==> src/rtl/rdma_tx_framer_pkg.sv <==
// rtl/rdma_tx_framer_pkg.sv - shared widths, header offsets and state codes for the RDMA tx framer
package rdma_tx_framer_pkg;

  localparam int DATA_W  = 256;
  localparam int PSN_W   = 24;
  localparam int QP_W    = 24;
  localparam int FLUSH_W = 8;
  localparam int OPC_W   = 8;
  localparam int MAXB_W  = 4;

  localparam int OPC_LSB = 0;
  localparam int PSN_LSB = 8;
  localparam int QP_LSB  = 32;

  localparam logic [1:0] ST_IDLE = 2'd0;
  localparam logic [1:0] ST_HDR  = 2'd1;
  localparam logic [1:0] ST_PAY  = 2'd2;

endpackage

==> src/rtl/rdma_tx_framer_hdr_build.sv <==
// rtl/rdma_tx_framer_hdr_build.sv - combinational packing of the RDMA header beat
module rdma_hdr_build
  import rdma_tx_framer_pkg::*;
(
  input  logic [OPC_W-1:0]  i_opcode,
  input  logic [PSN_W-1:0]  i_psn,
  input  logic [QP_W-1:0]   i_qp,
  output logic [DATA_W-1:0] o_hdr
);

  always_comb begin
    o_hdr = '0;
    o_hdr[OPC_LSB +: OPC_W] = i_opcode;
    o_hdr[PSN_LSB +: PSN_W] = i_psn;
    o_hdr[QP_LSB  +: QP_W]  = i_qp;
  end

endmodule

==> src/rtl/rdma_tx_framer.sv <==
// rtl/rdma_tx_framer.sv - frames send-buffer words into header+payload RDMA packets
module rdma_tx_framer
  import rdma_tx_framer_pkg::*;
(
  input  logic                clock,
  input  logic                reset,
  input  logic [DATA_W-1:0]   bufData,
  input  logic                bufReady,
  output logic                bufPop,
  input  logic                cfgEnable,
  input  logic [OPC_W-1:0]    cfgOpcode,
  input  logic [QP_W-1:0]     cfgDestQp,
  input  logic [MAXB_W-1:0]   cfgMaxBeats,
  input  logic [FLUSH_W-1:0]  cfgFlushCycles,
  output logic [DATA_W-1:0]   txData,
  output logic                txValid,
  output logic                txSop,
  output logic                txEop,
  input  logic                txReady,
  output logic                busy,
  output logic [PSN_W-1:0]    psn,
  output logic [31:0]         pktCount
);

  logic [1:0]         r_state;
  logic [DATA_W-1:0]  r_hold;
  logic [PSN_W-1:0]   r_psn;
  logic [31:0]        r_pkt_cnt;
  logic [MAXB_W-1:0]  r_beat_cnt;
  logic [FLUSH_W-1:0] r_flush_cnt;
  logic               r_eop_lock;
  logic [OPC_W-1:0]   r_opcode;
  logic [QP_W-1:0]    r_qp;

  logic [MAXB_W-1:0]  w_max;
  logic [FLUSH_W:0]   w_flush_next;
  logic               w_flush_hit;
  logic               w_eop_case;
  logic               w_accept;
  logic               w_start;
  logic [DATA_W-1:0]  w_hdr;

  rdma_hdr_build u_hdr (
    .i_opcode (r_opcode),
    .i_psn    (r_psn),
    .i_qp     (r_qp),
    .o_hdr    (w_hdr)
  );

  // >= rather than == so that lowering either limit mid-packet still closes it.
  assign w_max        = (cfgMaxBeats == '0) ? MAXB_W'(1) : cfgMaxBeats;
  assign w_eop_case   = r_eop_lock || (r_beat_cnt >= w_max);
  assign w_flush_next = {1'b0, r_flush_cnt} + (FLUSH_W+1)'(1);
  assign w_flush_hit  = w_flush_next >= {1'b0, cfgFlushCycles};
  assign w_start      = cfgEnable && bufReady;

  assign txSop    = (r_state == ST_HDR);
  assign txEop    = (r_state == ST_PAY) && w_eop_case;
  assign txValid  = txSop || ((r_state == ST_PAY) && (w_eop_case || bufReady));
  assign txData   = txSop ? w_hdr : ((r_state == ST_PAY) ? r_hold : '0);
  assign w_accept = txValid && txReady;
  assign bufPop   = w_accept && bufReady && !txEop;
  assign busy     = (r_state != ST_IDLE);
  assign psn      = r_psn;
  assign pktCount = r_pkt_cnt;

  always_ff @(posedge clock or negedge reset) begin
    if (!reset) begin
      r_state     <= ST_IDLE;
      r_hold      <= '0;
      r_psn       <= '0;
      r_pkt_cnt   <= '0;
      r_beat_cnt  <= '0;
      r_flush_cnt <= '0;
      r_eop_lock  <= 1'b0;
      r_opcode    <= '0;
      r_qp        <= '0;
    end else begin
      case (r_state)
        ST_IDLE: begin
          if (w_start) begin
            r_state  <= ST_HDR;
            r_opcode <= cfgOpcode;
            r_qp     <= cfgDestQp;
          end
        end
        ST_HDR: begin
          if (bufPop) begin
            r_hold      <= bufData;
            r_beat_cnt  <= MAXB_W'(1);
            r_flush_cnt <= '0;
            r_state     <= ST_PAY;
          end
        end
        ST_PAY: begin
          if (w_eop_case) begin
            if (w_accept) begin
              r_psn      <= r_psn + PSN_W'(1);
              r_pkt_cnt  <= r_pkt_cnt + 32'd1;
              r_eop_lock <= 1'b0;
              // Chain straight into the next header so back-to-back packets leave no bubble.
              if (w_start) begin
                r_state  <= ST_HDR;
                r_opcode <= cfgOpcode;
                r_qp     <= cfgDestQp;
              end else begin
                r_state <= ST_IDLE;
              end
            end
          end else if (bufReady) begin
            if (bufPop) begin
              r_hold      <= bufData;
              r_beat_cnt  <= r_beat_cnt + MAXB_W'(1);
              r_flush_cnt <= '0;
            end
          end else begin
            r_flush_cnt <= w_flush_next[FLUSH_W-1:0];
            if (w_flush_hit) r_eop_lock <= 1'b1;
          end
        end
        default: r_state <= ST_IDLE;
      endcase
    end
  end

endmodule
==> config.mk <==
export PLATFORM = asap7
export DESIGN_NAME = rdma_tx_framer
export DESIGN_NICKNAME = d
export VERILOG_FILES = /design/src/rtl/rdma_tx_framer_pkg.sv /design/src/rtl/rdma_tx_framer_hdr_build.sv /design/src/rtl/rdma_tx_framer.sv
export SDC_FILE = /design/constraint.sdc
export NUM_CORES = 1
export LEC_CHECK = 0
export BUFFER_PORTS_ARGS = -buffer_cell BUFx3_ASAP7_75t_R
export CAP_MARGIN = 20
export CORE_MARGIN = 1
export CORE_UTILIZATION = 45
export CORNER = BC
export CTS_CLUSTER_SIZE = 14
export DETAILED_ROUTE_END_ITERATION = 8
export GPL_ROUTABILITY_DRIVEN = 1
export GPL_TIMING_DRIVEN = 0
export PLACE_DENSITY = 0.69
export SLEW_MARGIN = 30
export SYNTH_ARGS = -nofsm -noshare
export SYNTH_HDL_FRONTEND = slang
export SYNTH_SLANG_ARGS = --single-unit
==> constraint.sdc <==
# times in ps, capacitances in fF
create_clock -name clock -period 365 [get_ports clock]
set_clock_uncertainty 20 [all_clocks]
set_input_delay 54.75 -clock clock [delete_from_list [all_inputs] [get_ports clock]]
set_output_delay 54.75 -clock clock [all_outputs]
set_load 2 [all_outputs]
==> results of run 1 <==
per-layer routing:
metal | track usage (%) | up-vias | routed length, µm
M7 | 0 | - | 0
M5 | 4.48 | 4 | 464
M4 | 6.39 | 448 | 1220
M2 | 29.7 | 12900 | 2600
M1 | - | 8854 | -
M6 | 0 | 0 | 3
M3 | 27.7 | 2137 | 4100
stage by stage:
step | hold slack, ps | setup slack (ps) | instance area [µm²]
after CTS | -30.4 | -12.0 | 387
after global placement | 26.2 | -39.0 | 335
after detailed placement | 27.0 | 15.8 | 336
after floorplan | 17.8 | 66.9 | 275
final | 2.17 | 9.72 | 409
after global routing | 0.442 | 0.197 | 409
placed cells by master, fill, tap and decap left out, types with 3 or more instances in the layout:
cell type | Yosys | layout
BUFx2 | 97 | 911
BUFx3 | 22 | 676
NOR2x1 | 474 | 474
DFFASRHQNx1 | 359 | 359
TIEHIx1 | 1 | 359
AO21x1 | 272 | 272
INVx1 | 108 | 108
OAI22x1 | 57 | 57
OA21x2 | 45 | 45
XNOR2x2 | 45 | 45
AO211x2 | 34 | 34
BUFx16f | 0 | 33
OR3x1 | 29 | 29
OR4x1 | 28 | 28
AND3x1 | 17 | 17
OR5x1 | 12 | 12
AND2x2 | 9 | 9
OR2x2 | 9 | 9
NAND2x1 | 9 | 7
OAI21x1 | 7 | 7
AOI21x1 | 7 | 7
OA211x2 | 6 | 6
AND4x1 | 4 | 4
BUFx8 | 0 | 3
layout make-up:
| type | count | area [µm²] |
|---|---|---|
| tie cells | 359 | 15.7 |
| flip-flops and latches | 359 | 136 |
| inverters | 109 | 4.80 |
| plain buffers | 119 | 9.51 |
| well taps | 176 | 5.13 |
| repair buffers | 1480 | 119 |
| clock buffers | 29 | 8.86 |
| clock inverters | 1 | 0.0875 |
| multi-input cells | 1081 | 110 |
| fillers | 2616 | 161 |
sequential cells by signal, summed over array words and instances, names as in the netlist:
| register | count |
|---|---|
| pktCount | 32 |
| r_hold | 256 |
| r_beat_cnt | 4 |
| r_state | 2 |
| r_eop_lock | 1 |
| r_opcode | 8 |
| r_flush_cnt | 8 |
| r_qp | 24 |
| psn | 24 |
cell families after synthesis:
kind of cell	synth area share [%]
XOR/XNOR	2.85
AO/OA/AOI/OAI	18.9
buffers and inverters	5.41
AND/OR/NAND/NOR	20.2
adder cells (fa/ha/maj)	0.129
flip-flops	52.4
other	0.0168
worst min-delay path by stage:
stage / depth (start not counted) / to / slack, ps / from
2_1_floorplan: 0 / pktCount[0] / 18 / reset
3_3_place_gp: 1 / r_beat_cnt[3] / 26 / r_beat_cnt[3]
3_5_place_dp: 1 / r_beat_cnt[3] / 27 / r_beat_cnt[3]
4_1_cts: 2 / r_hold[156] / -30 / bufData[156]
5_1_grt: 4 / r_eop_lock / 0.4 / cfgFlushCycles[3]
6_report: 4 / r_eop_lock / 2 / cfgFlushCycles[3]
where the power goes:
part / total, µW / switching, µW / leakage [µW] / internal, µW
logic: 4180 / 1890 / 0.162 / 2290
registers: 3010 / 620 / 0.0417 / 2390
clock network: 1230 / 540 / 0.00900 / 693
total: 8430 / 3050 / 0.213 / 5370
what timing repair did:
item,CTS,global route
endpoints found under the setup margin,233,232
endpoints found under the hold margin,382,103
setup buffers,6,2
hold buffers,574,269
resized for setup,13,19
pin swaps,1,1
worst reg2reg max path, stage delays in order, from the launching register on:
cell	delay, ps
DFFASRHQNx1	44
OA211x2	32
OR4x1	26
AO21x1	22
AOI21x1	17
INVx3	10
BUFx3	22
BUFx2	31
BUFx2	44
NOR2x1	15
AO21x1	15
BUFx2	14
==> run_results.csv, run 1 <==
group,metric,value,unit
routing,firstDrtPassIters,4,
logic_synthesis,yosys_register_bits,359,
sta,fmax,2810,MHz
sta,setup_violations,0,
logic_synthesis,synthArstFlopShare,100,%
layout,final_nets,3844,
critical_path,critPathMaxStageDelay,44,ps
routing,ant_nets,0,
worst_hold_path,hold_path_class,"input pin to flip-flop",
sta,grt_setup_unrepaired,"no",
placed_design,dp.cells,2829,
logic_synthesis,synth.top_cells.by_area,"DFFASRHQNx1 (52%), NOR2x1 (16%), AO21x1 (9.2%)",
critical_path,critPathBufInv,3,
floorplan,initial_utilization,45.6,%
logic_synthesis,syn_area_per_cell,0.155,µm²
pwr,ir_drop,6200,µV
floorplan,num_rows,88,
logic_synthesis,ys.flop_type,"DFFASRHQNx1",
logic_synthesis,seq_area_frac_synth,52.4,%
routing,wl_per_cell,2.26,µm
cts,insertion_delay,74,ps
layout,fin_util,71.8,%
logic_synthesis,synth_cells,1671,
logic_synthesis,yosys-top-cells-count,"NOR2x1 (474), DFFASRHQNx1 (359), AO21x1 (272)",
floorplan,num_io_pins,622,
pwr,cellPowerDensity,20600,mW/mm²
routing,routed_wl,8400,µm
critical_path,worstSetupStartpoint,"r_beat_cnt[0]",
cts,cts_root_buffer,"BUFx8",
layout,drive_gt1_share,50.5,%
critical_path,critPathKind,"flip-flop to output pin",
grt,grt_overflow_total,0,
logic_synthesis,synth_top_area_cell,"DFFASRHQNx1",
sta,hold_viol,0,
sta,relSlewSlack,7.75,%
critical_path,arrival,281,ps
critical_path,end_kind,"output pin",
grt,grt_max_degree,105,
pwr,p_total,8430,µW
sta,fin_tns_setup,0,ps
sta,worst_pin_slew,295,ps
cts,htreeDepth,1,
routing,drt_iter0_drc,454,
pwr,power_leakage,0.213,µW
logic_synthesis,netlist-cell-type-count,37,
critical_path,crit_required,290,ps
critical_path,cp_slowest_cell,"DFFASRHQNx1",
logic_synthesis,yosysTopAreaCellShare,52.4,%
placed_design,place_congestion,0.614,
placed_design,port_buffers,621,
grt,grt_pass1_vias,21500,
floorplan,core_area,570,µm²
cts,clock_path_buffers,3,
critical_path,worstSetupStartpointType,"flip-flop",
sta,slew_violations,0,
logic_synthesis,synth_most_common_cell,"NOR2x1",
critical_path,r2r_cells,11,
critical_path,endpoint,"txEop",
cts,tritoncts,"done",
cts,path_clk_slew,11,ps
grt,grt_usage,13.9,%
critical_path,critPathTopFamily,"buffers and inverters",
sta,fin_crit_sh,97.3,%
layout,syn_to_final_growth,57.6,%
logic_synthesis,synth.cell_area,260,µm²
layout,diodes,0,
critical_path,crit_cells,7,
critical_path,reg2reg_slack,37,ps
routing,vias,24300,
routing,drc,0,
floorplan,die_h,26.0,µm
cts,clock_sinks,359,
placed_design,hpwl,5830,µm
critical_path,rr_endpoint,"r_hold[116]",
layout,instances_no_fill,3713,
flow_run,maxCapViolCount,0,
status,status,"finished, final reports clean",
critical_path,crit_chain,"OA211x2 -> OR4x1 -> AO21x1 -> BUFx3 -> BUFx2 -> AOI21x1 -> BUFx3",
logic_synthesis,yosysWarnings,1,
grt,grt_pass1_wl,11900,µm
sta,period_needed,355,ps
critical_path,r2r_start,"r_beat_cnt[0]",
cts,cts_made_buffers,29,
floorplan,fp.dieW,26.0,µm
critical_path,path_common_cell,"BUFx3",
routing,viasPerCell,6.55,
critical_path,worst-path-max-fanout,10,
floorplan,die_area,677,µm²
Note: power is estimated with default switching activity, not from simulation.
==> inputs of run 2 (changes only) <==
- CORE_ASPECT_RATIO: default -> 1.25
- PLACE_DENSITY: 0.69 -> 0.72
- clock period: 365 -> 300 ps (I/O delays scaled with it)
==> run_results.csv, run 2 (synthesis gave the netlist of run 1 again) <==
group,metric,value,unit
status,violations,"hold timing, setup timing",
floorplan,num_io_pins,622,
sta,worst_pin_slew,269,ps
sta,fin_tns_setup,-3108,ps
layout,final_cell_mix,"BUFx2 (1,149), BUFx3 (610), DFFASRHQNx1 (359), TIEHIx1 (359), NOR2x1 (293)",
placed_design,place_congestion,0.583,
routing,drc,0,
critical_path,rr_endpoint,"r_hold[139]",
layout,seq_area,136,µm²
layout,largest-register,"r_hold",
worst_hold_path,hold_depth,5,
layout,final_nets,4193,
layout,fin_util,81.1,%
sta,relSlewSlack,15.8,%
placed_design,port_buffers,621,
layout,mostFrequentLayoutCell,"BUFx2",
cts,cts_made_buffers,29,
grt,grt_overflow_total,0,
layout,syn_to_final_growth,79.0,%
routing,vias,28300,
pwr,cellPowerDensity,25400,mW/mm²
sta,fmax,3060,MHz
routing,drt_iter0_drc,504,
grt,grt_max_degree,99,
cts,clock_path_buffers,3,
routing,wl_per_cell,2.68,µm
status,status,"finished, violations left",
critical_path,worst-path-max-fanout,4,
floorplan,core_area,573,µm²
pwr,switching_share,38.1,%
critical_path,r2r_start,"r_beat_cnt[2]",
placed_design,pre_cts_ws,-37.4,ps
pwr,internal_power,7300,µW
cts,insertion_delay,77,ps
routing,firstDrtPassIters,4,
sta,slew_violations,0,
sta,finalHoldWorstSlack,-1.42,ps
pwr,power_leakage,0.277,µW
worst_hold_path,hp-start,"bufData[16]",
sta,grt_setup_unrepaired,"yes",
pwr,pwr-share-seq,33.1,%
cts,htreeDepth,1,
cts,cts_root_buffer,"BUFx8",
layout,largest_reg_flops,256,
placed_design,hpwl,5730,µm
cts,tritoncts,"done",
grt,grt_usage,15.2,%
routing,ant_nets,0,
layout,diodes,0,
critical_path,reg2reg_slack,0.5,ps
pwr,p_clk_share,12.9,%
floorplan,initial_utilization,45.3,%
grt,grt_pass1_wl,13100,µm
grt,grt_pass1_vias,22500,
layout,multi_input_area,120,µm²
pwr,ir_drop,16400,µV
sta,period_needed,327,ps
floorplan,num_rows,99,
pwr,switchingPower,4500,µW
critical_path,r2r_cells,12,
worst_hold_path,hold_path_class,"input pin to flip-flop",
layout,fillCellCount,1890,
critical_path,critPathKind,"flip-flop to output pin",
pwr,combPwrFrac,54.1,%
critical_path,end_kind,"output pin",
floorplan,die_h,28.9,µm
critical_path,worstSetupStartpointType,"flip-flop",
sta,worst_slack,-26.8,ps
routing,routed_wl,10900,µm
sta,fin_crit_sh,109,%
layout,drive_gt1_share,59.7,%
cts,clock_sinks,359,
sta,hold_viol,1,
critical_path,crit_required,235,ps
sta,setup_violations,217,
cts,path_clk_slew,13,ps
floorplan,die_area,678,µm²
routing,viasPerCell,6.94,
critical_path,arrival,262,ps
floorplan,fp.dieW,23.5,µm
flow_run,maxCapViolCount,0,
worst_hold_path,min_to,"r_hold[16]",
==> run 2: cell types whose count changed in the layout (fill, tap and decap cells not counted), moves of 2 or more <==
cell     before   now
BUFx4f        1    12
BUFx6f        2   103
BUFx2       911  1149
BUFx12f       0    68
NOR2x1      474   293
BUFx16f      33    30
BUFx3       676   610
NOR2x2        0   181
INVx2         0     2
==> run 2: worst max-delay path by stage <==
stage | to | start | slack (ps)
after global routing | bufPop | r_beat_cnt[1] | -36
after floorplan | bufPop | r_beat_cnt[0] | 12
after global placement | r_hold[91] | reset | -109
after CTS | bufPop | r_beat_cnt[1] | -26
after detailed placement | bufPop | r_beat_cnt[0] | -37
final | bufPop | r_beat_cnt[1] | -27
==> run 2: layout make-up <==
class / count / share of cell area (%)
plain buffers: 113 / 3.22
clock buffers: 29 / 1.91
clock inverters: 1 / 0.0188
inverters: 109 / 1.03
multi-input cells: 1081 / 25.9
flip-flops and latches: 359 / 29.3
well taps: 198 / 1.24
tie cells: 359 / 3.38
repair buffers: 1835 / 34.0
==> run 2: per-layer routing <==
| layer | vias to the layer above | wire length [µm] | GRT usage [%] |
|---|---|---|---|
| M1 | 9552 | - | - |
| M6 | 2 | 8 | 0 |
| M7 | - | 7 | 0 |
| M5 | 18 | 481 | 3.91 |
| M4 | 512 | 1820 | 6.95 |
| M2 | 14900 | 2970 | 32.1 |
| M3 | 3326 | 5660 | 31.5 |
==> run 2: power by group through the flow <==
stage,Sequential [µW],Combinational [µW],Clock [µW]
floorplan,3610,2790,0
CTS,3790,5520,1510
detailed placement,3690,3940,0
finish,3900,6380,1520
global placement,3700,3890,0
global route,3920,6520,1560
==> run 2: timing repair <==
action / CTS / global route
hold endpoints to repair: 419 / 289
pin swaps: 23 / 24
hold buffers: 590 / 529
gates cloned: 24 / 6
endpoints found under the setup margin: 527 / 444
setup buffers: 31 / 38
==> run 2: critical path, cell delays in order (launching register included) <==
cell	delay, ps
DFFASRHQNx1	49
AO22x1	24
OR4x1	26
AO21x2	23
AOI21x1	14
INVx2	10
BUFx6f	15
BUFx12f	12
BUFx6f	12
==> run 2: per-stage QoR <==
stage / instance area, µm² / cells / power [µW] / hold WS [ps]
2_1_floorplan: 275 / 2029 / 6400 / 8.10
3_3_place_gp: 335 / 2848 / 7590 / 26.4
3_5_place_dp: 336 / 2851 / 7630 / 27.8
4_1_cts: 415 / 3525 / 10800 / -38.9
5_1_grt: 465 / 4084 / 12000 / 0.524
6_report: 465 / 4084 / 11800 / -1.42
==> inputs of run 3 (changes only) <==
- RECOVER_POWER: default -> 100
==> run_results.csv, run 3 (synthesis gave the netlist of run 1 again) <==
group,metric,value,unit
critical_path,r2r_start,"r_beat_cnt[1]",
floorplan,core_area,573,µm²
critical_path,worst-path-max-fanout,10,
layout,instances_no_fill,4084,
placed_design,place_congestion,0.583,
critical_path,critPathKind,"flip-flop to output pin",
layout,fin_util,80.7,%
grt,grt_usage,15.2,%
cts,cts_root_buffer,"BUFx8",
routing,viasPerCell,6.93,
layout,largest-register,"r_hold",
layout,final_nets,4193,
critical_path,critPathBufInv,3,
sta,setup_violations,227,
sta,worst_pin_slew,429,ps
sta,fin_tns_setup,-3109,ps
critical_path,crit_chain,"BUFx2 -> OA22x2 -> OA21x2 -> BUFx2 -> AND3x1 -> NAND2x2 -> OA21x2 -> BUFx6f",
worst_hold_path,hold_path_class,"input pin to flip-flop",
layout,fillCellCount,1932,
cts,cts_made_buffers,29,
worst_hold_path,min_to,"r_hold[16]",
routing,firstDrtPassIters,6,
layout,multi_input_area,120,µm²
status,violations,"hold timing, slew limit, setup timing",
routing,wl_m3,5640,µm
layout,syn_to_final_growth,78.2,%
placed_design,port_buffers,621,
floorplan,initial_utilization,45.3,%
floorplan,die_h,28.9,µm
sta,grt_setup_unrepaired,"yes",
layout,largest_reg_flops,256,
routing,vias,28300,
flow_run,maxCapViolCount,0,
cts,clock_path_buffers,3,
placed_design,pre_cts_ws,-37.4,ps
placed_design,dp.cells,2851,
critical_path,cp_slowest_cell,"DFFASRHQNx1",
pwr,cellPowerDensity,25400,mW/mm²
floorplan,num_io_pins,622,
routing,drt_iter0_drc,511,
grt,grt_max_degree,99,
routing,ant_nets,0,
cts,clock_sinks,359,
floorplan,die_area,678,µm²
critical_path,rr_endpoint,"psn[23]",
layout,seq_area,136,µm²
pwr,power_leakage,0.274,µW
sta,worst_slack,-28.1,ps
worst_hold_path,hold_depth,5,
cts,tritoncts,"done",
critical_path,arrival,263,ps
floorplan,num_rows,99,
routing,wl_m4,1820,µm
floorplan,fp.dieW,23.5,µm
layout,final_cell_mix,"BUFx2 (1,216), BUFx3 (549), DFFASRHQNx1 (359), TIEHIx1 (359), NOR2x1 (293)",
critical_path,crit_required,235,ps
sta,hold_viol,1,
grt,grt_overflow_total,0,
layout,drive_gt1_share,59.6,%
layout,mostFrequentLayoutCell,"BUFx2",
placed_design,hpwl,5730,µm
routing,drc,0,
routing,routedLengthm2,2970,µm
critical_path,reg2reg_slack,-7,ps
grt,grt_pass1_vias,22500,
critical_path,crit_cells,8,
routing,routed_wl,10900,µm
grt,grt_pass1_wl,13100,µm
cts,insertion_delay,77,ps
critical_path,critPathMaxStageDelay,42,ps
critical_path,critPathTopFamily,"buffers and inverters",
sta,fin_crit_sh,109,%
cts,htreeDepth,1,
status,status,"finished, violations left",
critical_path,r2r_cells,9,
cts,path_clk_slew,12,ps
pwr,ir_drop,16400,µV
sta,relSlewSlack,-34.0,%
worst_hold_path,hp-start,"bufData[16]",
layout,diodes,0,
pwr,p_total,11800,µW
sta,finalHoldWorstSlack,-1.34,ps
critical_path,worstSetupStartpointType,"flip-flop",
sta,slew_violations,85,
sta,fmax,3050,MHz
critical_path,end_kind,"output pin",
routing,wl_per_cell,2.68,µm
sta,period_needed,328,ps
## run 3: area by class of cell
| type | count | share of cell area [%] |
|---|---|---|
| Tie cell | 359 | 3.39 |
| Clock buffer | 29 | 1.92 |
| Multi-Input combinational cell | 1081 | 26.0 |
| Sequential cell | 359 | 29.4 |
| Timing Repair Buffer | 1835 | 33.8 |
| Buffer | 113 | 3.17 |
| Clock inverter | 1 | 0.0189 |
| Inverter | 109 | 1.04 |
| Tap cell | 198 | 1.25 |
## run 3: what timing repair did
action / CTS / global route
pin swaps: 23 / 24
hold endpoints to repair: 419 / 289
cloned: 24 / 6
hold buffers: 590 / 529
endpoints found under the setup margin: 527 / 444
setup buffers: 31 / 38
## run 3: per-stage QoR
step	area, µm²	hold slack [ps]
3_5_place_dp	336	27.8
5_1_grt	463	0.524
3_3_place_gp	335	26.4
2_1_floorplan	275	8.10
4_1_cts	415	-38.9
6_report	463	-1.34
## run 3: worst max-delay path by stage
stage                             start  slack, ps    endpoint
after floorplan           r_beat_cnt[0]         12      bufPop
after global placement            reset       -109  r_hold[91]
after detailed placement  r_beat_cnt[0]        -37      bufPop
after CTS                 r_beat_cnt[1]        -26      bufPop
after global routing      r_beat_cnt[1]        -36      bufPop
final                     r_beat_cnt[2]        -28     txValid
## run 3: layer usage
layer  vias to the layer above  GRT usage [%]  share of wire (%)
M1                        9552              -                  -
M2                       15000           32.1                 27
M3                        3260           31.5                 52
M4                         497           6.95                 17
M5                          12           3.91                4.4
M6                           2              0             0.0092
M7                           -              0              0.064
## run 3: worst min-delay path, delay by kind of cell
family,cells,cell delay [ps]
buffers and inverters,4,48
AOI/OAI and AO/OA,1,14
## run 3: where the power goes
part           total, µW  switching [µW]  internal [µW]
combinational       6340            2830           3510
clock               1520             672            846
sequential          3910             989           2920
